This run uses the IHP SG13G2 PDK with a modified .lib file. The gates' delay, capacitance and power values were changed, so the results differ from those of the original IHP SG13G2. The other PDK files (.lef, .gds, wire RC) are unchanged.

### src/rtl/ivi_pulse_gen_if.sv
// Host control and generated pattern lines of the interval-meter test-pattern generator.
`timescale 1ns/1ps
interface ivi_pulse_gen_if;
  logic       access;
  logic       start;
  logic [2:0] regime;
  logic [3:0] mic_100;
  logic [3:0] mic_010;
  logic [3:0] mic_001;
  logic [3:0] n_100;
  logic [3:0] n_010;
  logic [3:0] n_001;
  logic       sync_pos;
  logic       sync_neg;
  logic       sig_1;
  logic       sig_2;
  logic       busy;
  logic       done;
  logic       err;

  modport master (
    output access, start, regime,
    output mic_100, mic_010, mic_001, n_100, n_010, n_001,
    input  sync_pos, sync_neg, sig_1, sig_2, busy, done, err
  );

  modport slave (
    input  access, start, regime,
    input  mic_100, mic_010, mic_001, n_100, n_010, n_001,
    output sync_pos, sync_neg, sig_1, sig_2, busy, done, err
  );
endinterface

### src/rtl/ivi_pulse_gen.sv
// Sync + duration/period/delay pattern generator; interval held as BCD digits at 5 ns per count.
`timescale 1ns/1ps
module ivi_pulse_gen #(
  parameter int unsigned SYNC_W   = 4,
  parameter int unsigned LEAD_GAP = 8,
  parameter int unsigned PW       = 20
) (
  input  logic           clk_200MHz,
  input  logic           reset,
  ivi_pulse_gen_if.slave pg
);

  localparam logic [2:0] REG_DUR = 3'b011;
  localparam logic [2:0] REG_PER = 3'b101;
  localparam logic [2:0] REG_DLY = 3'b110;

  localparam int unsigned MAX_SG  = (SYNC_W > LEAD_GAP) ? SYNC_W : LEAD_GAP;
  localparam int unsigned MAX_ALL = (MAX_SG > PW) ? MAX_SG : PW;
  localparam int unsigned CW      = $clog2(MAX_ALL + 1);

  typedef enum logic [2:0] {
    IDLE,
    CHECK,
    SYNC,
    GAP,
    RUN,
    TAIL,
    DONE
  } state_t;

  state_t state;
  state_t next_state;

  logic            start_q;
  logic            trigger;
  logic            invalid;
  logic            digit_bad;
  logic            bcd_zero;
  logic            bcd_step;
  logic            borrow;
  logic [2:0]      regime_q;
  logic [5:0][3:0] dig;
  logic [5:0][3:0] dig_dec;
  logic [19:0]     ns_val;
  logic [CW-1:0]   cnt;
  logic [CW-1:0]   cnt2;

  logic sync_pos_q, sync_neg_q, sig_1_q, sig_2_q, busy_q, done_q, err_q;
  logic sync_pos_n, sync_neg_n, sig_1_n, sig_2_n, busy_n, done_n, err_n;

  assign trigger = (state == IDLE) && pg.access && pg.start && !start_q;

  // start history is kept across access drops so a start held high never looks like a new edge
  always_ff @(posedge clk_200MHz) begin
    if (!reset) begin
      start_q <= 1'b0;
    end else begin
      start_q <= pg.start;
    end
  end

  assign bcd_zero = (dig == '0);
  assign bcd_step = ((state == GAP) && (cnt == '0)) ||
                    (((state == RUN) || (state == TAIL)) && !bcd_zero);

  // n_001 toggles 5/0; every higher digit rolls 0 -> 9 while the borrow ripples upward
  always_comb begin
    dig_dec = dig;
    borrow  = 1'b0;
    if (dig[0] == 4'd0) begin
      dig_dec[0] = 4'd5;
      borrow     = 1'b1;
    end else begin
      dig_dec[0] = 4'd0;
    end
    for (int unsigned i = 1; i < 6; i++) begin
      if (borrow) begin
        if (dig[i] == 4'd0) begin
          dig_dec[i] = 4'd9;
        end else begin
          dig_dec[i] = dig[i] - 4'd1;
          borrow     = 1'b0;
        end
      end
    end
  end

  // The binary value only feeds the period-length check; all timing runs on the BCD counter.
  always_comb begin
    digit_bad = 1'b0;
    for (int unsigned i = 0; i < 6; i++) begin
      if (dig[i] > 4'd9) begin
        digit_bad = 1'b1;
      end
    end
    ns_val = 20'(dig[5]) * 20'd100000 + 20'(dig[4]) * 20'd10000 +
             20'(dig[3]) * 20'd1000   + 20'(dig[2]) * 20'd100   +
             20'(dig[1]) * 20'd10     + 20'(dig[0]);
    invalid = digit_bad ||
              ((dig[0] != 4'd0) && (dig[0] != 4'd5)) ||
              bcd_zero ||
              !(regime_q inside {REG_DUR, REG_PER, REG_DLY}) ||
              ((regime_q == REG_PER) && (ns_val <= 20'(PW * 5)));
  end

  always_ff @(posedge clk_200MHz) begin
    if (!reset) begin
      dig      <= '0;
      regime_q <= '0;
      cnt      <= '0;
      cnt2     <= '0;
    end else begin
      if (trigger) begin
        dig      <= {pg.mic_100, pg.mic_010, pg.mic_001, pg.n_100, pg.n_010, pg.n_001};
        regime_q <= pg.regime;
      end else if (bcd_step) begin
        dig <= dig_dec;
      end

      if (state == CHECK) begin
        cnt <= CW'(SYNC_W - 1);
      end else if ((state == SYNC) && (cnt == '0)) begin
        cnt <= CW'(LEAD_GAP - 1);
      end else if ((state == GAP) && (cnt == '0)) begin
        cnt <= CW'(PW - 1);
      end else if (cnt != '0) begin
        cnt <= cnt - CW'(1);
      end

      if ((state == RUN) && bcd_zero) begin
        cnt2 <= CW'(PW - 1);
      end else if (cnt2 != '0) begin
        cnt2 <= cnt2 - CW'(1);
      end
    end
  end

  always_ff @(posedge clk_200MHz) begin
    if (!reset || !pg.access) begin
      state <= IDLE;
    end else begin
      state <= next_state;
    end
  end

  always_comb begin
    next_state = state;
    unique case (state)
      IDLE:    if (trigger) next_state = CHECK;
      CHECK:   next_state = invalid ? IDLE : SYNC;
      SYNC:    if (cnt == '0) next_state = GAP;
      GAP:     if (cnt == '0) next_state = RUN;
      RUN:     if (bcd_zero) next_state = (regime_q == REG_DUR) ? DONE : TAIL;
      TAIL:    if (cnt2 == '0) next_state = DONE;
      DONE:    next_state = IDLE;
      default: next_state = IDLE;
    endcase
  end

  // Outputs are the registered image of the state being entered, so they line up with it.
  always_comb begin
    sync_pos_n = 1'b0;
    sync_neg_n = 1'b1;
    sig_1_n    = 1'b0;
    sig_2_n    = 1'b0;
    busy_n     = 1'b0;
    done_n     = 1'b0;
    err_n      = 1'b0;
    unique case (next_state)
      IDLE:  err_n = (state == CHECK);
      CHECK: ;
      SYNC: begin
        busy_n     = 1'b1;
        sync_pos_n = 1'b1;
        sync_neg_n = 1'b0;
      end
      GAP:   busy_n = 1'b1;
      RUN: begin
        busy_n = 1'b1;
        if ((state == GAP) || (regime_q == REG_DUR)) begin
          sig_1_n = 1'b1;
        end else begin
          sig_1_n = sig_1_q && (cnt != '0);
        end
      end
      TAIL: begin
        busy_n = 1'b1;
        if (regime_q == REG_PER) begin
          sig_1_n = 1'b1;
        end else begin
          sig_1_n = sig_1_q && (cnt != '0);
          sig_2_n = 1'b1;
        end
      end
      DONE:    done_n = 1'b1;
      default: ;
    endcase
  end

  always_ff @(posedge clk_200MHz) begin
    if (!reset || !pg.access) begin
      sync_pos_q <= 1'b0;
      sync_neg_q <= 1'b1;
      sig_1_q    <= 1'b0;
      sig_2_q    <= 1'b0;
      busy_q     <= 1'b0;
      done_q     <= 1'b0;
      err_q      <= 1'b0;
    end else begin
      sync_pos_q <= sync_pos_n;
      sync_neg_q <= sync_neg_n;
      sig_1_q    <= sig_1_n;
      sig_2_q    <= sig_2_n;
      busy_q     <= busy_n;
      done_q     <= done_n;
      err_q      <= err_n;
    end
  end

  assign pg.sync_pos = sync_pos_q;
  assign pg.sync_neg = sync_neg_q;
  assign pg.sig_1    = sig_1_q;
  assign pg.sig_2    = sig_2_q;
  assign pg.busy     = busy_q;
  assign pg.done     = done_q;
  assign pg.err      = err_q;

endmodule

### src/flat_wrapper.sv
// flat-port wrapper written by rule: the top's interface ports become plain ports
module ivi_pulse_gen_flat 
#(
  parameter int unsigned SYNC_W   = 4,
  parameter int unsigned LEAD_GAP = 8,
  parameter int unsigned PW       = 20
)
  (clk_200MHz, reset, pg_access, pg_start, pg_regime, pg_mic_100, pg_mic_010, pg_mic_001, pg_n_100, pg_n_010, pg_n_001, pg_sync_pos, pg_sync_neg, pg_sig_1, pg_sig_2, pg_busy, pg_done, pg_err);
  ivi_pulse_gen_if pg_i ();
  input  logic clk_200MHz;
  input  logic reset;
  input wire logic [$bits(pg_i.access)-1:0] pg_access;
  input wire logic [$bits(pg_i.start)-1:0] pg_start;
  input wire logic [$bits(pg_i.regime)-1:0] pg_regime;
  input wire logic [$bits(pg_i.mic_100)-1:0] pg_mic_100;
  input wire logic [$bits(pg_i.mic_010)-1:0] pg_mic_010;
  input wire logic [$bits(pg_i.mic_001)-1:0] pg_mic_001;
  input wire logic [$bits(pg_i.n_100)-1:0] pg_n_100;
  input wire logic [$bits(pg_i.n_010)-1:0] pg_n_010;
  input wire logic [$bits(pg_i.n_001)-1:0] pg_n_001;
  output wire logic [$bits(pg_i.sync_pos)-1:0] pg_sync_pos;
  output wire logic [$bits(pg_i.sync_neg)-1:0] pg_sync_neg;
  output wire logic [$bits(pg_i.sig_1)-1:0] pg_sig_1;
  output wire logic [$bits(pg_i.sig_2)-1:0] pg_sig_2;
  output wire logic [$bits(pg_i.busy)-1:0] pg_busy;
  output wire logic [$bits(pg_i.done)-1:0] pg_done;
  output wire logic [$bits(pg_i.err)-1:0] pg_err;
  assign pg_i.access = pg_access;
  assign pg_i.start = pg_start;
  assign pg_i.regime = pg_regime;
  assign pg_i.mic_100 = pg_mic_100;
  assign pg_i.mic_010 = pg_mic_010;
  assign pg_i.mic_001 = pg_mic_001;
  assign pg_i.n_100 = pg_n_100;
  assign pg_i.n_010 = pg_n_010;
  assign pg_i.n_001 = pg_n_001;
  assign pg_sync_pos = pg_i.sync_pos;
  assign pg_sync_neg = pg_i.sync_neg;
  assign pg_sig_1 = pg_i.sig_1;
  assign pg_sig_2 = pg_i.sig_2;
  assign pg_busy = pg_i.busy;
  assign pg_done = pg_i.done;
  assign pg_err = pg_i.err;
  ivi_pulse_gen #(.SYNC_W(SYNC_W), .LEAD_GAP(LEAD_GAP), .PW(PW)) u_core (.clk_200MHz(clk_200MHz), .reset(reset), .pg(pg_i));
endmodule
### config.mk
export PLATFORM = ihp-sg13g2
export DESIGN_NAME = ivi_pulse_gen_flat
export DESIGN_NICKNAME = d
export VERILOG_FILES = /design/src/rtl/ivi_pulse_gen_if.sv /design/src/rtl/ivi_pulse_gen.sv /design/src/flat_wrapper.sv
export SDC_FILE = /design/constraint.sdc
export NUM_CORES = 1
export LEC_CHECK = 0
export ABC_AREA = 1
export BUFFER_PORTS_ARGS = -buffer_cell sg13g2_buf_2
export CAP_MARGIN = 5
export CORE_MARGIN = 20
export CORE_UTILIZATION = 54
export DETAILED_ROUTE_END_ITERATION = 12
export GPL_ROUTABILITY_DRIVEN = 0
export LIB_FILES = /design/modified/sg13g2_stdcell_typ_1p20V_25C.lib
export PLACE_DENSITY = 0.7
export SLEW_MARGIN = 20
export SYNTH_ARGS = -nofsm -noshare
export SYNTH_HDL_FRONTEND = slang
export SYNTH_SLANG_ARGS = --single-unit
### constraint.sdc
create_clock -name clk_200MHz -period 6.05 [get_ports clk_200MHz]
set_clock_uncertainty 0.05 [all_clocks]
set_input_delay 1.21 -clock clk_200MHz [delete_from_list [all_inputs] [get_ports clk_200MHz]]
set_output_delay 1.21 -clock clk_200MHz [all_outputs]
set_load 0.05 [all_outputs]
### ihp-sg13g2_excerpts/config.mk
# From ihp-sg13g2/config.mk (excerpt)
# The design's config.mk overrides what is set with ?=.
export DONT_USE_CELLS += \
sg13g2_lgcp_1 \
sg13g2_sighold \
sg13g2_slgcp_1 \
sg13g2_dfrbp_2
export CORE_MARGIN ?= 17.5
export PLACE_DENSITY ?= 0.65
export MIN_ROUTING_LAYER    ?= Metal2
export MAX_ROUTING_LAYER    ?= Metal5
### ihp-sg13g2_excerpts/tech.lef
# From ihp-sg13g2/lef/sg13g2_tech.lef (excerpt)
LAYER Metal2
  TYPE ROUTING ;
  DIRECTION VERTICAL ;
  PITCH 0.48 ;
  WIDTH 0.20 ;
END Metal2
LAYER Metal3
  TYPE ROUTING ;
  DIRECTION HORIZONTAL ;
  PITCH 0.42 ;
  WIDTH 0.20 ;
END Metal3
LAYER Metal4
  TYPE ROUTING ;
  DIRECTION VERTICAL ;
  PITCH 0.48 ;
  WIDTH 0.20 ;
END Metal4
LAYER Metal5
  TYPE ROUTING ;
  DIRECTION HORIZONTAL ;
  PITCH 0.42 ;
  WIDTH 0.20 ;
END Metal5
# From ihp-sg13g2/lef/sg13g2_stdcell.lef (excerpt)
SITE CoreSite
  CLASS CORE ;
  SIZE 0.48 BY 3.78 ;
END CoreSite
### ihp-sg13g2_excerpts/setRC.tcl
# From ihp-sg13g2/setRC.tcl (excerpt)
# kohm/um and pF/um, for estimates until the routed wires are extracted.
set_layer_rc -layer Metal2 -resistance 2.53519E-03 -capacitance 1.69121E-04
set_layer_rc -layer Metal3 -resistance 1.54329E-03 -capacitance 1.82832E-04
set_layer_rc -layer Metal4 -resistance 6.31424E-04 -capacitance 1.66454E-04
set_layer_rc -layer Metal5 -resistance 6.84051E-04 -capacitance 8.57431E-05
set_wire_rc -signal -resistance 2.07259E-03 -capacitance 1.73072E-04
set_wire_rc -clock -resistance 2.48603E-03 -capacitance 1.44812E-04
### ihp-sg13g2_excerpts/modified/cells.lib
/* modified .lib (not the original values) */
/* An excerpt, not the whole library; the values are the modified ones that the flow read. It holds,
   for a selection of cell families, the type with the most total area after synthesis of run 1.
   Some cells of the worst setup path after layout of run 1 are included. Some of that path's arcs
   have their delay table, with only the index points near the path's slews and loads. Where several
   tables fit an arc's edges, the slowest sets its delay; tables that set no delay on this path are
   left out. Further tables are examples, with their first few index points only. Other cells,
   attributes and tables are omitted. */
/* /design/modified/sg13g2_stdcell_typ_1p20V_25C.lib (modified) */
library (sg13g2_stdcell_typ_1p20V_25C) {
  delay_model : table_lookup;
  capacitive_load_unit (1,pf);
  leakage_power_unit : "1pW";
  time_unit : "1ns";
  voltage_unit : "1V";
  nom_voltage : 1.2;
  power_lut_template (POWER_7x7ds1) {
    variable_1 : input_transition_time;
    variable_2 : total_output_net_capacitance;
  }
  lu_table_template (TIMING_DELAY_7x7ds1) {
    variable_1 : input_net_transition;
    variable_2 : total_output_net_capacitance;
  }
  power_lut_template (passive_POWER_7x1ds1) {
    variable_1 : input_transition_time;
  }
  cell (sg13g2_a21oi_1) {
    area : 9.072;
    cell_leakage_power : 70.9757;
    pin (Y) {
      direction : "output";
      function : "!((A1*A2)+B1)";
      max_capacitance : 0.3;
      timing () {
        related_pin : "B1";
        timing_sense : negative_unate;
        timing_type : combinational;
        when : "(A1 * !A2)";
        cell_fall (TIMING_DELAY_7x7ds1) {
          index_1 ("0.0966, 0.174, 0.3294, 0.6408");
          index_2 ("0.001, 0.0234");
          values ( \
            "0.0784063, 0.214531", \
            "0.0990435, 0.275934", \
            "0.125603, 0.368026", \
            "0.16073, 0.503044" \
          );
        }
      }
    }
    pin (A1) {
      direction : "input";
      capacitance : 0.00235086;
    }
    pin (A2) {
      direction : "input";
      capacitance : 0.0023786;
    }
    pin (B1) {
      direction : "input";
      capacitance : 0.00224507;
    }
  }
  cell (sg13g2_and2_1) {
    area : 9.072;
    cell_leakage_power : 92.1987;
    pin (X) {
      direction : "output";
      function : "(A*B)";
      max_capacitance : 0.3;
      timing () {
        related_pin : "A";
        timing_sense : positive_unate;
        timing_type : combinational;
        cell_fall (TIMING_DELAY_7x7ds1) {
          index_1 ("0.0186, 0.0966");
          index_2 ("0.001, 0.0234, 0.039");
          values ( \
            "0.0552529, 0.110052, 0.144278", \
            "0.0881388, 0.144304, 0.178668" \
          );
        }
      }
    }
    pin (A) {
      direction : "input";
      capacitance : 0.00203405;
    }
    pin (B) {
      direction : "input";
      capacitance : 0.0020289;
    }
  }
  cell (sg13g2_buf_1) {
    area : 7.2576;
    pin (X) {
      direction : "output";
      function : "A";
      max_capacitance : 0.3;
      timing () {
        related_pin : "A";
        timing_sense : positive_unate;
        timing_type : combinational;
        cell_fall (TIMING_DELAY_7x7ds1) {
          index_1 ("0.0186, 0.0966, 0.174");
          index_2 ("0.001, 0.0234");
          values ( \
            "0.062184, 0.127311", \
            "0.100868, 0.16772", \
            "0.124397, 0.192888" \
          );
        }
      }
    }
    pin (A) {
      direction : "input";
      capacitance : 0.00219549;
    }
  }
  cell (sg13g2_buf_8) {
    area : 23.5872;
    cell_leakage_power : 436.395;
    pin (X) {
      direction : "output";
      function : "A";
      max_capacitance : 2.4;
    }
    pin (A) {
      direction : "input";
      capacitance : 0.00830881;
    }
  }
  cell (sg13g2_dfrbpq_1) {
    area : 48.9888;
    cell_leakage_power : 382.887;
    pin (Q) {
      direction : "output";
      function : "IQ";
      max_capacitance : 0.3;
    }
    pin (CLK) {
      direction : "input";
      capacitance : 0.00282507;
      internal_power () {
        rise_power (passive_POWER_7x1ds1) {
          index_1 ("0.0186, 0.0966");
          values ( \
            "0.00607574, 0.00586328" \
          );
        }
      }
    }
    pin (D) {
      direction : "input";
      capacitance : 0.00144801;
    }
    pin (RESET_B) {
      direction : "input";
      capacitance : 0.00518839;
    }
    ff (IQ,IQN) {
      clear : "RESET_B'";
      clocked_on : "CLK";
      next_state : "D";
    }
  }
  cell (sg13g2_dfrbpq_2) {
    area : 50.8032;
    pin (Q) {
      direction : "output";
      function : "IQ";
      max_capacitance : 0.6;
      timing () {
        related_pin : "CLK";
        timing_sense : non_unate;
        timing_type : rising_edge;
        cell_fall (TIMING_DELAY_7x7ds1) {
          index_1 ("0.0186, 0.0966, 0.174");
          index_2 ("0.001, 0.0468, 0.078");
          values ( \
            "0.193483, 0.265836, 0.306504", \
            "0.237073, 0.309342, 0.350054", \
            "0.266438, 0.338701, 0.379419" \
          );
        }
      }
    }
    pin (CLK) {
      direction : "input";
      capacitance : 0.00283464;
    }
    pin (D) {
      direction : "input";
      capacitance : 0.00145175;
    }
    pin (RESET_B) {
      direction : "input";
      capacitance : 0.00523333;
    }
    ff (IQ,IQN) {
      clear : "RESET_B'";
      clocked_on : "CLK";
      next_state : "D";
    }
  }
  cell (sg13g2_inv_1) {
    area : 5.4432;
    cell_leakage_power : 32.7617;
    pin (Y) {
      direction : "output";
      function : "!(A)";
      max_capacitance : 0.3;
      timing () {
        related_pin : "A";
        timing_sense : negative_unate;
        timing_type : combinational;
        cell_fall (TIMING_DELAY_7x7ds1) {
          index_1 ("0.0966, 0.174, 0.3294");
          index_2 ("0.001, 0.0234");
          values ( \
            "0.0464305, 0.137884", \
            "0.058976, 0.177717", \
            "0.0748427, 0.237323" \
          );
        }
      }
    }
    pin (A) {
      direction : "input";
      capacitance : 0.00243733;
    }
  }
  cell (sg13g2_nand2_1) {
    area : 7.2576;
    cell_leakage_power : 51.1847;
    pin (Y) {
      direction : "output";
      function : "!(A*B)";
      max_capacitance : 0.3;
      internal_power () {
        related_pin : "B";
        rise_power (POWER_7x7ds1) {
          index_1 ("0.0186, 0.0966");
          index_2 ("0.001, 0.0234");
          values ( \
            "0.00111253, 0.00119667", \
            "0.00102552, 0.00111903" \
          );
        }
      }
    }
    pin (A) {
      direction : "input";
      capacitance : 0.00256848;
    }
    pin (B) {
      direction : "input";
      capacitance : 0.00265053;
    }
  }
  cell (sg13g2_nand2_2) {
    area : 10.8864;
    pin (Y) {
      direction : "output";
      function : "!(A*B)";
      max_capacitance : 0.6;
      timing () {
        related_pin : "A";
        timing_sense : negative_unate;
        timing_type : combinational;
        cell_fall (TIMING_DELAY_7x7ds1) {
          index_1 ("0.0186, 0.0966, 0.174, 0.3294");
          index_2 ("0.001, 0.0468");
          values ( \
            "0.044692, 0.206864", \
            "0.0783494, 0.273515", \
            "0.0973396, 0.331407", \
            "0.1229, 0.422491" \
          );
        }
      }
    }
    pin (A) {
      direction : "input";
      capacitance : 0.00497654;
    }
    pin (B) {
      direction : "input";
      capacitance : 0.00508469;
    }
  }
  cell (sg13g2_nor2_1) {
    area : 7.2576;
    cell_leakage_power : 38.1448;
    pin (Y) {
      direction : "output";
      function : "!(A+B)";
      max_capacitance : 0.3;
    }
    pin (A) {
      direction : "input";
      capacitance : 0.00328393;
    }
    pin (B) {
      direction : "input";
      capacitance : 0.00315258;
    }
  }
  cell (sg13g2_nor2_2) {
    area : 10.8864;
    pin (Y) {
      direction : "output";
      function : "!(A+B)";
      max_capacitance : 0.3;
      timing () {
        related_pin : "B";
        timing_sense : negative_unate;
        timing_type : combinational;
        cell_rise (TIMING_DELAY_7x7ds1) {
          index_1 ("0.0186, 0.0966, 0.174");
          index_2 ("0.001, 0.0234");
          values ( \
            "0.0521823, 0.166853", \
            "0.0866626, 0.223847", \
            "0.104405, 0.27151" \
          );
        }
      }
    }
    pin (A) {
      direction : "input";
      capacitance : 0.00626759;
    }
    pin (B) {
      direction : "input";
      capacitance : 0.00605267;
    }
  }
  cell (sg13g2_o21ai_1) {
    area : 9.072;
    cell_leakage_power : 65.8528;
    pin (Y) {
      direction : "output";
      function : "!((A1+A2)*B1)";
      max_capacitance : 0.3;
      timing () {
        related_pin : "A1";
        timing_sense : negative_unate;
        timing_type : combinational;
        cell_rise (TIMING_DELAY_7x7ds1) {
          index_1 ("0.0186, 0.0966, 0.174");
          index_2 ("0.001, 0.0234, 0.039");
          values ( \
            "0.0909044, 0.304133, 0.450138", \
            "0.129674, 0.348204, 0.494594", \
            "0.154882, 0.38592, 0.532847" \
          );
        }
      }
    }
    pin (A1) {
      direction : "input";
      capacitance : 0.00401214;
    }
    pin (A2) {
      direction : "input";
      capacitance : 0.00397531;
    }
    pin (B1) {
      direction : "input";
      capacitance : 0.00381946;
    }
  }
  cell (sg13g2_or2_1) {
    area : 9.072;
    cell_leakage_power : 58.5964;
    pin (X) {
      direction : "output";
      function : "(A+B)";
      max_capacitance : 0.3;
      timing () {
        related_pin : "B";
        timing_sense : positive_unate;
        timing_type : combinational;
        cell_fall (TIMING_DELAY_7x7ds1) {
          index_1 ("0.0186, 0.0966");
          index_2 ("0.001, 0.0234");
          values ( \
            "0.134185, 0.23524", \
            "0.184044, 0.286449" \
          );
        }
      }
    }
    pin (A) {
      direction : "input";
      capacitance : 0.00237;
    }
    pin (B) {
      direction : "input";
      capacitance : 0.00220524;
    }
  }
  cell (sg13g2_tiehi) {
    area : 7.2576;
    cell_leakage_power : 48.7755;
    pin (L_HI) {
      direction : "output";
      function : "1";
    }
  }
  cell (sg13g2_xnor2_1) {
    area : 14.5152;
    cell_leakage_power : 77.9068;
    pin (Y) {
      direction : "output";
      function : "!(A^B)";
      max_capacitance : 0.3;
      timing () {
        related_pin : "B";
        timing_sense : non_unate;
        timing_type : combinational;
        cell_rise (TIMING_DELAY_7x7ds1) {
          index_1 ("0.0186, 0.0966");
          index_2 ("0.001, 0.0234");
          values ( \
            "0.0763668, 0.29194", \
            "0.122211, 0.350281" \
          );
        }
      }
      internal_power () {
        related_pin : "B";
        rise_power (POWER_7x7ds1) {
          index_1 ("0.0186, 0.0966");
          index_2 ("0.001, 0.0234, 0.039");
          values ( \
            "0.00692055, 0.00689179, 0.00673478", \
            "0.0066272, 0.00676435, 0.00673102" \
          );
        }
      }
    }
    pin (A) {
      direction : "input";
      capacitance : 0.00545314;
    }
    pin (B) {
      direction : "input";
      capacitance : 0.00493566;
    }
  }
}
Results with the modified .lib:
=== After elaboration in Yosys (flattened, before gate mapping) ===
Cells that the tools add are included.

* Equality and inequality tests: 14
* Order comparisons: 7
* Muxes and demuxes: 50
* Shifts and indexed selects: 0
* Multipliers: 5
* Divide/modulo/power cells: 0
* Bitwise logic cells: 3
* Reduce and logical (&&, ||, !) cells: 60
* Add/subtract/negate cells: 12

{| class="wikitable"
|+ Operators by type and width
! kind !! count
|-
| 2-to-1 mux 24 bit || 2
|-
| 2-to-1 mux 4 bit || 10
|-
| > comparator 4 bit (second input constant) || 6
|-
| logical NOT 24 bit || 1
|-
| logical NOT 4 bit || 6
|-
| 2-to-1 mux 1 bit || 22
|-
| == test 3 bit (second input constant) || 7
|-
| 2-to-1 mux 3 bit || 7
|-
| adder 20 x 11 -> 20 bit || 1
|-
| adder 20 x 14 -> 20 bit || 1
|-
| adder 20 x 18 -> 20 bit || 1
|-
| adder 20 x 4 -> 20 bit || 1
|-
| adder 20 x 8 -> 20 bit || 1
|-
| less-or-equal comparator 20 x 7 -> 1 bit (second input constant) || 1
|-
| 2-to-1 mux 5 bit || 4
|-
| subtractor 4 x 1 -> 4 bit (second input constant) || 5
|-
| case mux 3 bit (6 select lines) || 1
|-
| nonzero test 2 bit || 8
|-
| == test 3 x 2 -> 1 bit (second input constant) || 5
|-
| multiplier 4 x 12 -> 15 bit (second input constant) || 1
|-
| multiplier 4 x 10 -> 14 bit (second input constant) || 1
|-
| multiplier 4 x 7 -> 11 bit (second input constant) || 1
|-
| logical AND 1 bit || 10
|-
| logical NOT 5 bit || 2
|-
| other kinds (18) || 46
|}

* Memories: 0
* Bits in registers: 48
* Latch bits: 0
* Output and inout bits: 7
* ROM bits: 0
* Bits in writable memories: 0
* Input bits: 31

=== Depth between registers and ports, before layout ===
Gate-level depths: netlist of run 1.

* Depth in word-level cells: 16
* Depth in mapped cells: 49
* Mapped depth without buffers: 48

=== Worst setup path after synthesis of run 1 ===
No wires, ideal clock.

* Kind: reg2reg
* From: register u_core.dig[5] (netlist name)
* To: register u_core.busy_q, in the netlist u_core.pg.busy
* Clock period less this slack: 4902 ps
* Slack: 1148 ps
* Buffers on the path: 1
* Stages on the path, launching flop included: 43
* Library setup time: 144 ps
* Data arrival time: 4708 ps
* Path through: dfrbpq_1 -> buf_16 -> inv_8 -> nand2_2 -> nand3_1 -> and2_1 -> nand2_2 -> nand3_1 -> nand2_2 -> nand2b_2 -> nand2_1 -> nand2_2 -> nand3_1 -> nand2_2 -> nand2_2 -> o21ai_1 -> xor2_1 -> nand2_2 -> (+7 left out) -> nand2_2 -> nand2_2 -> nand2_2 -> nand2_2 -> nand2_2 -> nand2_2 -> nand2_2 -> nand2_2 -> nand4_1 -> nand2_1 -> nand2_2 -> nand2_2 -> nand2_2 -> nand2_2 -> nand2_2 -> nand2_2 -> and3_1 -> nor2b_2

* Longest elaborated chain between the ends: 15
* Elaborated cells on any way between the ends: 25
* Classes of those cells: 2 x add/sub; 1 x mul; 2 x order compare; 4 x eq/ne; 9 x mux; 7 x reduce/logical

{| class="wikitable"
|+ Ends and longest elaborated chain
! element !! line !! source
|-
| start, declared || ivi_pulse_gen.sv:42 || <nowiki>logic [5:0][3:0] dig;</nowiki>
|-
| start signal, assigned || ivi_pulse_gen.sv:114 || <nowiki>dig <= {pg.mic_100, pg.mic_010, pg.mic_001, pg.n_100, pg.n_010, pg.n_001};</nowiki>
|-
| start signal, assigned || ivi_pulse_gen.sv:117 || <nowiki>dig <= dig_dec;</nowiki>
|-
| parallel branches: the longest is 11 deep, another holds adder 20 x 8 -> 20 bit || -- ||
|-
| case mux 3 bit (6 select lines) (*) || ivi_pulse_gen.sv:148 || <nowiki>unique case (state)</nowiki>
|-
| == test 3 x 2 -> 1 bit or == test 3 bit (tied branches) || ivi_pulse_gen.sv:169 || <nowiki>unique case (next_state)</nowiki>
|-
| OR reduction 4 bit (no line) (*) || -- ||
|-
| 2-to-1 mux 1 bit (*) || ivi_pulse_gen.sv:169 ||
|-
| end signal, assigned || ivi_pulse_gen.sv:214 || <nowiki>busy_q <= busy_n;</nowiki>
|-
| end, declared || ivi_pulse_gen.sv:48 || <nowiki>logic sync_pos_q, sync_neg_q, sig_1_q, sig_2_q, busy_q, done_q, err_q;</nowiki>
|}

Every way passes the cells marked *.
A chain may end at the register's enable or synchronous reset.

=== Final worst setup path of run 1 ===
* From: register u_core.dig[13] (netlist name)
* To: register u_core.busy_q, in the netlist u_core.pg.busy

* Longest elaborated chain between the ends: 13
* Elaborated cells on any way between the ends: 25
* Classes of those cells: 4 x add/sub; 1 x mul; 2 x order compare; 4 x eq/ne; 7 x mux; 7 x reduce/logical

{| class="wikitable"
|+ Ends and longest elaborated chain
! element !! line !! source
|-
| multiplier 4 x 7 -> 11 bit or > comparator 4 bit (tied branches) || ivi_pulse_gen.sv:97, ivi_pulse_gen.sv:92 ||
|-
| adder 20 x 14 -> 20 bit or 2-to-1 mux 1 bit (tied branches) || ivi_pulse_gen.sv:96, ivi_pulse_gen.sv:92 ||
|-
| adder 20 x 11 -> 20 bit or 2-to-1 mux 1 bit (tied branches) || ivi_pulse_gen.sv:97, ivi_pulse_gen.sv:92 ||
|-
| adder 20 x 8 -> 20 bit or 2-to-1 mux 1 bit (tied branches) || ivi_pulse_gen.sv:97, ivi_pulse_gen.sv:92 ||
|-
| adder 20 x 4 -> 20 bit or logical OR 1 bit (tied branches) || ivi_pulse_gen.sv:98, ivi_pulse_gen.sv:99 ||
|-
| less-or-equal comparator 20 x 7 -> 1 bit or logical OR 1 bit (tied branches) || ivi_pulse_gen.sv:103, ivi_pulse_gen.sv:100 ||
|-
| logical AND 1 bit or logical OR 1 bit (tied branches) || ivi_pulse_gen.sv:103, ivi_pulse_gen.sv:101 ||
|-
| logical OR 1 bit || ivi_pulse_gen.sv:102 || <nowiki>!(regime_q inside {REG_DUR, REG_PER, REG_DLY}) ||</nowiki>
|-
| 2-to-1 mux 2 bit || ivi_pulse_gen.sv:150 || <nowiki>CHECK: next_state = invalid ? IDLE : SYNC;</nowiki>
|-
| case mux 3 bit (6 select lines) (*) || ivi_pulse_gen.sv:148 ||
|-
| == test 3 x 2 -> 1 bit or == test 3 bit (tied branches) || ivi_pulse_gen.sv:169 ||
|-
| OR reduction 4 bit (no line) (*) || -- ||
|-
| 2-to-1 mux 1 bit (*) || ivi_pulse_gen.sv:169 ||
|}

Every way passes the cells marked *; elsewhere a longest branch is shown, timed or not.

=== Use of the excerpt's cells after synthesis of run 1 ===
{| class="wikitable"
|+ Instances and area
! cell !! count !! area (µm²)
|-
| dfrbpq_1 || 48 || 2351.5
|-
| nand2_1 || 140 || 1016.1
|-
| xnor2_1 || 42 || 609.6
|-
| inv_1 || 104 || 566.1
|-
| o21ai_1 || 62 || 562.5
|-
| nor2_1 || 76 || 551.6
|-
| a21oi_1 || 53 || 480.8
|-
| nand2_2 || 43 || 468.1
|-
| and2_1 || 32 || 290.3
|-
| buf_8 || 6 || 141.5
|-
| buf_1 || 16 || 116.1
|-
| or2_1 || 4 || 36.3
|-
| nor2_2 || 2 || 21.8
|-
| tiehi || 1 || 7.3
|-
| types not in the excerpt (22) || 189 || 2089.7
|-
| all cells || 818 || 9309.2
|}

=== Slew, load and delay along the final worst setup path of run 1 ===
Extracted parasitics: loads include the wires, and delays are computed at the effective capacitance, not at the whole load.

* Kind: reg2reg
* Clock arrival at the launching flip-flop: 0.2836 ns

{| class="wikitable"
|+ Arc by arc
! cell !! pins !! edge in and out !! input wire delay (ns) !! input transition (ns) !! output load (pF) !! cell delay (ns)
|-
| dfrbpq_2 || CLK -> Q || rise -> fall || 0.0000 || 0.0635 || 0.0315 || 0.2663
|-
| buf_1 || A -> X || fall -> fall || 0.0004 || 0.0705 || 0.0081 || 0.1089
|-
| nor3_2 || A -> Y || fall -> rise || 0.0001 || 0.0416 || 0.0082 || 0.1840
|-
| inv_1 || A -> Y || rise -> fall || 0.0001 || 0.1636 || 0.0101 || 0.1039
|-
| nor2_2 || B -> Y || fall -> rise || 0.0001 || 0.0741 || 0.0229 || 0.2044
|-
| a21oi_1 || B1 -> Y || rise -> fall || 0.0001 || 0.2036 || 0.0132 || 0.2070
|-
| xnor2_1 || A -> Y || fall -> fall || 0.0002 || 0.1933 || 0.0068 || 0.2586
|-
| nand2b_1 || A_N -> Y || fall -> fall || 0.0001 || 0.1330 || 0.0031 || 0.1825
|-
| and2_1 || A -> X || fall -> fall || 0.0000 || 0.0958 || 0.0060 || 0.1004
|-
| or2_1 || B -> X || fall -> fall || 0.0000 || 0.0312 || 0.0024 || 0.1484
|-
| and2_1 || A -> X || fall -> fall || 0.0000 || 0.0435 || 0.0092 || 0.0860
|-
| xnor2_1 || B -> Y || fall -> rise || 0.0001 || 0.0387 || 0.0100 || 0.1757
|-
| (+16 left out) || -- || -- || -- || -- || -- || --
|-
| nand2_2 || A -> Y || rise -> fall || 0.0001 || 0.0864 || 0.0085 || 0.1052
|-
| nand2_2 || A -> Y || fall -> rise || 0.0000 || 0.0951 || 0.0116 || 0.0955
|-
| nand4_1 || A -> Y || rise -> fall || 0.0001 || 0.0748 || 0.0066 || 0.1962
|-
| nand2_1 || A -> Y || fall -> rise || 0.0000 || 0.1996 || 0.0058 || 0.1303
|-
| nand2_2 || A -> Y || rise -> fall || 0.0000 || 0.1029 || 0.0058 || 0.1006
|-
| nand2_2 || A -> Y || fall -> rise || 0.0001 || 0.0792 || 0.0083 || 0.0779
|-
| nand2_2 || A -> Y || rise -> fall || 0.0001 || 0.0842 || 0.0126 || 0.1209
|-
| nand2_2 || A -> Y || fall -> rise || 0.0003 || 0.0930 || 0.0088 || 0.0860
|-
| nand2_2 || A -> Y || rise -> fall || 0.0001 || 0.0720 || 0.0134 || 0.1178
|-
| nand2_2 || A -> Y || fall -> rise || 0.0000 || 0.1294 || 0.0126 || 0.1100
|-
| and3_1 || C -> X || rise -> rise || 0.0002 || 0.0860 || 0.0072 || 0.1460
|-
| nor2b_2 || A -> Y || rise -> fall || 0.0000 || 0.0483 || 0.0023 || 0.0492
|}

* Data arrival time: 5.6222 ns
* Data required time: 6.1420 ns
* Slack: 0.5199 ns

Results with the modified .lib:
==> results of run 1 <==
## Yosys cell counts (all sizes together)
| master | n | area [sq um] |
|---|---|---|
| nand2 | 183 | 1480 |
| inv | 114 | 675 |
| nor2 | 78 | 573 |
| o21ai | 62 | 562 |
| a21oi | 57 | 539 |
| nand3 | 55 | 499 |
| dfrbpq | 48 | 2350 |
| xnor2 | 42 | 610 |
| and2 | 32 | 290 |
| buf | 27 | 350 |
| xor2 | 27 | 392 |
| nor3 | 21 | 205 |
| nand2b | 19 | 189 |
| nor2b | 13 | 125 |
| a22oi | 12 | 130 |
| a21o | 5 | 63.5 |
| a221oi | 5 | 72.6 |
| and3 | 5 | 63.5 |
| nor4 | 4 | 43.5 |
| or2 | 4 | 36.3 |
| nand3b | 2 | 25.4 |
| nand4 | 2 | 21.8 |
| tiehi | 1 | 7.26 |
## report_power, final
| group | switching, uW | internal (uW) | total (uW) |
|---|---|---|---|
| logic | 250 | 153 | 403 |
| registers | 23.8 | 260 | 284 |
| clock network | 72.3 | 49.2 | 122 |
| total | 346 | 462 | 809 |
## final cells by class
| type | count | area share |
|---|---|---|
| repair buffers | 75 | 0.0623 |
| multi-input cells | 628 | 0.590 |
| clock buffers | 9 | 0.0129 |
| tie cells | 48 | 0.0345 |
| inverters | 114 | 0.0669 |
| flip-flops and latches | 48 | 0.234 |
## worst register-to-register path: cells and delay by family (launching register included)
kind | cells | stage delay (ns)
AOI/OAI and AO/OA | 1 | 0.21
buffers and inverters | 2 | 0.21
and+or+nand+nor | 32 | 3.62
xor gates and xnor gates | 4 | 1.06
DFF | 1 | 0.27
## flip-flops by register name (all words and copies together) (netlist names)
signal	cells
u_core.start_q	1
u_core.pg.busy	1
u_core.state	3
u_core.dig	24
u_core.regime_q	3
u_core.pg.err	1
u_core.pg.sync_pos	1
u_core.pg.sync_neg	1
u_core.cnt2	5
u_core.cnt	5
u_core.pg.sig_2	1
u_core.pg.done	1
u_core.pg.sig_1	1
## metal layers
metal | GRT usage | routed length (microns) | vias to the layer above
Metal2 | 0.226 | 10200 | 2233
Metal4 | 0.000629 | 656 | 2
Metal1 | - | - | 2804
Metal5 | 0 | 29 | -
Metal3 | 0.124 | 7350 | 128
## final timing paths
kind / end / start / cells after the start
worst min register to register: u_core.regime_q[1]$_SDFFE_PN0P_ / u_core.regime_q[1]$_SDFFE_PN0P_ / 2
worst min-delay path: u_core.regime_q[1]$_SDFFE_PN0P_ / u_core.regime_q[1]$_SDFFE_PN0P_ / 2
worst max-delay path: u_core.pg.busy$_SDFF_PP0_ / u_core.dig[13]$_SDFFE_PN0P_ / 39
worst max register to register: u_core.pg.busy$_SDFF_PP0_ / u_core.dig[13]$_SDFFE_PN0P_ / 39
## what timing repair did
item                       CTS  global route
setup endpoints to repair    0             6
setup buffers                0            23
resized for setup            0            18
hold buffers                 0             0
## placed cells by master, fill, tap and decap left out, drive strengths merged
cell type / Yosys / layout
dfrbpq: 48 / 48
a22oi: 12 / 12
a21oi: 57 / 57
xnor2: 42 / 42
nor2: 78 / 78
xor2: 27 / 27
and2: 32 / 32
a21o: 5 / 5
nor2b: 13 / 13
nand3: 55 / 55
tiehi: 1 / 48
buf: 27 / 84
nand3b: 2 / 2
nand4: 2 / 2
nor4: 4 / 4
nor3: 21 / 21
or2: 4 / 4
a221oi: 5 / 5
o21ai: 62 / 62
nand2: 183 / 183
inv: 114 / 114
and3: 5 / 5
nand2b: 19 / 19
## stage by stage
step | cell area (sq um) | utilization | hold WS [ns] | worst slack [ns] | TNS, ns
3_3_place_gp | 9750 | 0.579 | 0.347 | 0.573 | 0
4_1_cts | 9880 | 0.586 | 0.377 | 0.294 | 0
5_1_grt | 10100 | 0.600 | 0.408 | -0.101 | -0.266
6_report | 10100 | 0.600 | 0.383 | 0.520 | 0
2_1_floorplan | 9650 | - | 0.329 | 1.15 | 0
3_5_place_dp | 9750 | 0.579 | 0.360 | 0.326 | 0
## kinds of logic (layout without fill, tap and decap cells)
kind of cell           after synthesis  count (layout)  share of synthesized area
XOR/XNOR                            69              69                      0.108
AO/OA/AOI/OAI                      141             141                      0.147
AND/OR/NAND/NOR                    418             418                      0.382
flip-flops                          48              48                      0.253
buffers and inverters              141             198                      0.110
other                                1              48                   0.000780
==> impl_metrics.json, run 1 <==
{
  "max_stage_delay_ns": 0.33,
  "wl_per_cell_microns": 19.7,
  "grt_overflow": 0,
  "drt_wl_total_microns": 18200,
  "p_per_area_nw_per_um2": 80.0,
  "grt_max_degree": 9,
  "via_count": 5167,
  "cts_max_path_buffers": 2,
  "finalMaxSlewViolations": 0,
  "die_w_microns": 171,
  "critPathBufInv": 2,
  "p_leak_uw": 0.345,
  "r2r_slack_ns": 0.52,
  "hold_path_class": "reg -> reg",
  "arrival_ns": 5.62,
  "fin_nets": 955,
  "cp_max_fo": 7,
  "cts-buffers-inserted": 9,
  "die-height_microns": 171,
  "drc": 0,
  "avgSynthCellArea_sq_um": 11.4,
  "synth-seq-cells": 48,
  "die-area_sq_um": 29300,
  "synth_warnings": 1,
  "fin_crit_sh": 0.914,
  "cp-end-kind": "register",
  "totalPowerFinal_uw": 809,
  "core_area_sq_um": 16800,
  "htreeDepth": 3,
  "timing.fmax_ghz": 0.181,
  "finalHoldViolations": 0,
  "dr.pass1.iters": 4,
  "crit_type": "reg -> reg",
  "syn_inst": 818,
  "fin_cells": 922,
  "min_period_ns": 5.53,
  "rows": 34,
  "worstPathRequired_ns": 6.14,
  "io_pins": 38,
  "synth_seq_area_share": 0.253,
  "via_per_inst": 5.60,
  "drt-initial-drc-count": 281,
  "fillers": 1034,
  "clock-sinks": 48,
  "clkTransAtPathRegs_ns": 0.06,
  "ant_nets": 0,
  "dpl.hpwl_microns": 15000,
  "setup_viol": 0,
  "initial_core_util": 0.553,
  "cpMostUsedCell": "nand2_2",
  "grt_pass1_wl_microns": 29200,
  "final-seq-area_sq_um": 2360,
  "placed_cells": 890,
  "critical-path-top-delay-family": "simple AND/OR/NAND/NOR gates",
  "layout-drive-gt1-share": 0.143,
  "relSlewSlack": 0.828,
  "multi_input_area_sq_um": 5960,
  "drv_fanout": 0,
  "worstMarginPinSlew_ns": 0.431,
  "root_buffer": "buf_4",
  "area_delta_synth_final_pct": 8.61,
  "vdd_drop_max_mv": 2.81,
  "maxCapViolCount": 0,
  "antenna_cells": 0,
  "outcome": "complete, no violations",
  "tapCellCount": 0,
  "critPathSlowestCell": "xor2_1",
  "synth_cell_types": 36,
  "grt_pass1_vias": 4947,
  "insertion_delay_ns": 0.28,
  "numPortBuffers": 37,
  "antenna_found_initial": 0,
  "synth.cell_area_sq_um": 9310,
  "start_kind": "register",
  "grt_usage": 0.0845,
  "cts_tree": "done"
}
Note: power is estimated with default switching activity, not from simulation.
==> run 2: changes to the inputs <==
--- a/config.mk
+++ b/config.mk
@@ -14,6 +14,7 @@
 export GPL_ROUTABILITY_DRIVEN = 0
 export LIB_FILES = /design/modified/sg13g2_stdcell_typ_1p20V_25C.lib
 export PLACE_DENSITY = 0.7
+export REMOVE_ABC_BUFFERS = 1
 export SLEW_MARGIN = 20
 export SYNTH_ARGS = -nofsm -noshare
 export SYNTH_HDL_FRONTEND = slang
Results with the modified .lib:
==> impl_metrics.json, run 2 (synthesized netlist as in run 1, its figures left out) <==
{
  "via_count": 5215,
  "final_core_util": 0.604,
  "antenna_found_initial": 0,
  "vdd_drop_max_mv": 2.02,
  "hp-start": "u_core.regime_q[1]$_SDFFE_PN0P_",
  "insertion_delay_ns": 0.27,
  "fin_nets": 960,
  "final-seq-area_sq_um": 2370,
  "via_per_inst": 5.63,
  "p_leak_uw": 0.349,
  "grt_pass1_vias": 5028,
  "grt_max_degree": 9,
  "numPortBuffers": 37,
  "core_area_sq_um": 16800,
  "antenna_cells": 0,
  "htreeDepth": 3,
  "maxCapViolCount": 0,
  "outcome": "complete, no violations",
  "layout_commonest_cell": "nand2_1",
  "arrival_ns": 5.60,
  "fillers": 1003,
  "grt_usage": 0.0836,
  "cp_max_fo": 6,
  "critPathSlowestCell": "dfrbpq_2",
  "drc": 0,
  "cpMostUsedCell": "nand2_2",
  "regMostFlops": "u_core.dig",
  "finalHoldViolations": 0,
  "setup_tns_ns": 0,
  "reg_top3": "u_core.dig x24, u_core.cnt2 x5, u_core.cnt x5",
  "dr.pass1.iters": 5,
  "area_delta_synth_final_pct": 9.34,
  "multi_input_area_sq_um": 5990,
  "io_pins": 38,
  "clkTransAtPathRegs_ns": 0.06,
  "dpl.hpwl_microns": 14900,
  "cts-buffers-inserted": 9,
  "drt-initial-drc-count": 302,
  "relSlewSlack": 0.821,
  "r2r-start": "u_core.dig[9]$_SDFFE_PN0P_",
  "cp-end-kind": "register",
  "cts_max_path_buffers": 2,
  "ff2ff_path_depth": 46,
  "setup_viol": 0,
  "die-height_microns": 171,
  "p_per_area_nw_per_um2": 79.1,
  "rows": 34,
  "min_period_ns": 5.51,
  "timing.fmax_ghz": 0.181,
  "max_stage_delay_ns": 0.31,
  "root_buffer": "buf_4",
  "cts_tree": "done",
  "wl_per_cell_microns": 19.6,
  "worstPathRequired_ns": 6.14,
  "final_cell_mix": "nand2_1, inv_1, nor2_1",
  "largest_reg_flops": 24,
  "clock-sinks": 48,
  "initial_core_util": 0.553,
  "drv_fanout": 0,
  "fin_cells": 927,
  "worstMarginPinSlew_ns": 0.450,
  "die_w_microns": 171,
  "hold_buffers": 0,
  "fin_crit_sh": 0.911,
  "die-area_sq_um": 29300,
  "hold_ws_ns": 0.380,
  "grt_pass1_wl_microns": 28900,
  "min_path_cells": 2,
  "ant_nets": 0,
  "layout-drive-gt1-share": 0.153,
  "placed_cells": 891,
  "grt_overflow": 0,
  "r2r_slack_ns": 0.54,
  "reg2reg_to": "u_core.pg.busy$_SDFF_PP0_",
  "crit_type": "reg -> reg",
  "tapCellCount": 0,
  "worstHoldEndpoint": "u_core.regime_q[1]$_SDFFE_PN0P_",
  "drt_wl_total_microns": 18200,
  "hold_path_class": "reg -> reg",
  "finalMaxSlewViolations": 0,
  "start_kind": "register"
}
-- run 2: cell count changes in the layout (fill, tap and decap cells not counted), sizes merged --
cell,before,now
buf,84,89
-- run 2: layer usage --
metal	part of all wire	track usage	vias up	wire, microns
Metal2	0.56	0.222	2269	10100
Metal4	0.040	0	2	719
Metal1	-	-	2809	-
Metal5	0.00055	0	-	10
Metal3	0.40	0.124	135	7360
-- run 2: critical path: cells and delay by family (launching register included) --
kind	cells	cell delay, ns
simple gates	42	4.57
flops	1	0.31
buf+inv	4	0.41
-- run 2: final cells by class --
class                      instances  share of cell area
tie                               48              0.0342
inverter                         114              0.0665
multi-input combinational        628               0.588
timing repair buffer              80              0.0654
clock buffer                       9              0.0128
sequential                        48               0.233
-- run 2: per-stage QoR --
| stage | area (sq um) | power (uW) | worst slack [ns] |
|---|---|---|---|
| 5_1_grt | 10200 | 875 | -0.0945 |
| 3_5_place_dp | 9750 | 670 | 0.364 |
| 3_3_place_gp | 9750 | 655 | 0.538 |
| 4_1_cts | 9880 | 796 | 0.340 |
| 6_report | 10200 | 805 | 0.536 |
| 2_1_floorplan | 9300 | 589 | 1.12 |
-- run 2: how the worst max path moves through the flow --
| stage | start | to | slack, ns | cells past startpoint |
|---|---|---|---|---|
| floorplan | u_core.dig[5]$_SDFFE_PN0P_ | u_core.pg.busy$_SDFF_PP0_ | 1.12 | 41 |
| global placement | u_core.dig[5]$_SDFFE_PN0P_ | u_core.pg.busy$_SDFF_PP0_ | 0.54 | 41 |
| detailed placement | u_core.dig[5]$_SDFFE_PN0P_ | u_core.pg.busy$_SDFF_PP0_ | 0.36 | 41 |
| CTS | u_core.dig[5]$_SDFFE_PN0P_ | u_core.pg.busy$_SDFF_PP0_ | 0.34 | 41 |
| global route | u_core.dig[13]$_SDFFE_PN0P_ | u_core.pg.busy$_SDFF_PP0_ | -0.09 | 44 |
| finish | u_core.dig[9]$_SDFFE_PN0P_ | u_core.pg.busy$_SDFF_PP0_ | 0.54 | 46 |
-- run 2: repair_timing --
item	4_1_cts	5_1_grt
setup buffers	0	27
gates resized for setup	0	30
setup endpoints to repair	0	6
-- run 2: where the power goes --
part / internal, uW / switching, uW
clock network: 49.3 / 72.0
registers: 260 / 23.1
logic: 152 / 249
total: 461 / 344
==> run 3: changes to the inputs <==
--- a/config.mk
+++ b/config.mk
@@ -14,6 +14,7 @@
 export GPL_ROUTABILITY_DRIVEN = 0
 export LIB_FILES = /design/modified/sg13g2_stdcell_typ_1p20V_25C.lib
 export PLACE_DENSITY = 0.7
+export RECOVER_POWER = 50
 export REMOVE_ABC_BUFFERS = 1
 export SLEW_MARGIN = 20
 export SYNTH_ARGS = -nofsm -noshare
Results with the modified .lib:
==> impl_metrics.json, run 3 (synthesized netlist as in run 1, its figures left out) <==
{
  "finalHoldViolations": 0,
  "wl_metal4_microns": 692,
  "antenna_cells": 0,
  "timing.fmax_ghz": 0.182,
  "grt_overflow": 0,
  "outcome": "complete, no violations",
  "min_period_ns": 5.51,
  "critPathBufInv": 4,
  "hold_ws_ns": 0.382,
  "cts_max_path_buffers": 2,
  "cp-end-kind": "register",
  "crit_path_end": "u_core.pg.busy$_SDFF_PP0_",
  "clkTransAtPathRegs_ns": 0.06,
  "rows": 34,
  "detailed_place.area_sq_um": 9750,
  "wl_per_cell_microns": 19.6,
  "htreeDepth": 3,
  "finalMaxSlewViolations": 0,
  "p_per_area_nw_per_um2": 79.2,
  "drt-initial-drc-count": 303,
  "arrival_ns": 5.60,
  "reg2reg_to": "u_core.pg.busy$_SDFF_PP0_",
  "cp_max_fo": 6,
  "layout-drive-gt1-share": 0.143,
  "regMostFlops": "u_core.dig",
  "core_area_sq_um": 16800,
  "worstPathRequired_ns": 6.14,
  "placed_cells": 891,
  "numPortBuffers": 37,
  "cpMostUsedCell": "nand2_2",
  "start_kind": "register",
  "critical-path-top-delay-family": "simple AND/OR/NAND/NOR gates",
  "grt_pass1_wl_microns": 28900,
  "hold_path_class": "reg -> reg",
  "grt_usage": 0.0836,
  "cts_tree": "done",
  "crit_type": "reg -> reg",
  "die-area_sq_um": 29300,
  "fin_crit_sh": 0.911,
  "fin_nets": 960,
  "final_cell_mix": "nand2_1, inv_1, nor2_1",
  "dpl.hpwl_microns": 14900,
  "vdd_drop_max_mv": 2.01,
  "io_pins": 38,
  "relSlewSlack": 0.821,
  "max_stage_delay_ns": 0.30,
  "wl_metal3_microns": 7350,
  "area_delta_synth_final_pct": 9.16,
  "die-height_microns": 171,
  "metal2Wirelength_microns": 10100,
  "r2r-start": "u_core.dig[9]$_SDFFE_PN0P_",
  "tapCellCount": 0,
  "ff2ff_path_depth": 46,
  "initial_core_util": 0.553,
  "reg_top3": "u_core.dig x24, u_core.cnt2 x5, u_core.cnt x5",
  "setup_viol": 0,
  "path_depth": 46,
  "top_layer_used": "Metal4",
  "fin_area_sq_um": 10200,
  "via_count": 5205,
  "r2r_slack_ns": 0.54,
  "layout_commonest_cell": "nand2_1",
  "drt_wl_total_microns": 18200,
  "grt_pass1_vias": 5028,
  "fin_cells": 927,
  "clock-sinks": 48,
  "largest_reg_flops": 24,
  "insertion_delay_ns": 0.28,
  "drc": 0,
  "root_buffer": "buf_4",
  "cts-buffers-inserted": 9,
  "grt_max_degree": 9,
  "ant_nets": 0,
  "antenna_found_initial": 0,
  "maxCapViolCount": 0,
  "worstMarginPinSlew_ns": 0.448,
  "p_leak_uw": 0.348,
  "dr.pass1.iters": 4,
  "critPathSlowestCell": "dfrbpq_2",
  "via_per_inst": 5.61,
  "critPathLaunch": "u_core.dig[9]$_SDFFE_PN0P_",
  "die_w_microns": 171,
  "drv_fanout": 0,
  "setup_tns_ns": 0
}
-- run 3: cell types whose count changed in the layout (fill, tap and decap cells not counted) --
cell / before / now
inv_1: 103 / 104
buf_2: 39 / 31
buf_1: 39 / 47
inv_2: 7 / 6
-- run 3: how the worst min path moves through the flow --
stage	start	to	slack, ns	cells after the start
finish	u_core.regime_q[1]$_SDFFE_PN0P_	u_core.regime_q[1]$_SDFFE_PN0P_	0.38	2
global route	u_core.regime_q[1]$_SDFFE_PN0P_	u_core.regime_q[1]$_SDFFE_PN0P_	0.43	2
CTS	u_core.regime_q[1]$_SDFFE_PN0P_	u_core.regime_q[1]$_SDFFE_PN0P_	0.38	2
detailed placement	u_core.regime_q[1]$_SDFFE_PN0P_	u_core.regime_q[1]$_SDFFE_PN0P_	0.37	2
global placement	u_core.regime_q[1]$_SDFFE_PN0P_	u_core.regime_q[1]$_SDFFE_PN0P_	0.34	2
floorplan	u_core.regime_q[1]$_SDFFE_PN0P_	u_core.regime_q[1]$_SDFFE_PN0P_	0.32	2
-- run 3: worst register-to-register path: cells and delay by family, from the launching register on --
kind | cells | stage delay [ns]
DFF | 1 | 0.30
and+or+nand+nor | 42 | 4.58
buffers and inverters | 4 | 0.41
-- run 3: metal layers --
layer,GRT usage,vias up
Metal5,0,-
Metal4,0,0
Metal3,0.124,140
Metal2,0.222,2256
Metal1,-,2809
-- run 3: per-stage QoR --
step                setup WS (ns)  utilization  total power, uW
CTS                         0.340        0.587              796
detailed placement          0.364        0.579              670
global placement            0.538        0.579              655
global route              -0.0945        0.603              874
floorplan                    1.12            -              589
finish                      0.541        0.603              805
-- run 3: final cells by class --
class | count | area, sq um
flip-flops and latches | 48 | 2370
tie cells | 48 | 348
multi-input cells | 628 | 5990
repair buffers | 80 | 651
inverters | 114 | 675
clock buffers | 9 | 131
fillers | 1008 | 6680
-- run 3: timing repair --
action | CTS | global route
setup buffers | 0 | 27
hold buffers | 0 | 0
setup endpoints to repair | 0 | 6
gates resized for setup | 0 | 30
-- run 3: power by group --
group | internal [uW] | switching, uW | total [uW]
combinational | 151 | 248 | 400
sequential | 260 | 23.0 | 283
clock | 49.3 | 72.4 | 122
total | 461 | 344 | 805
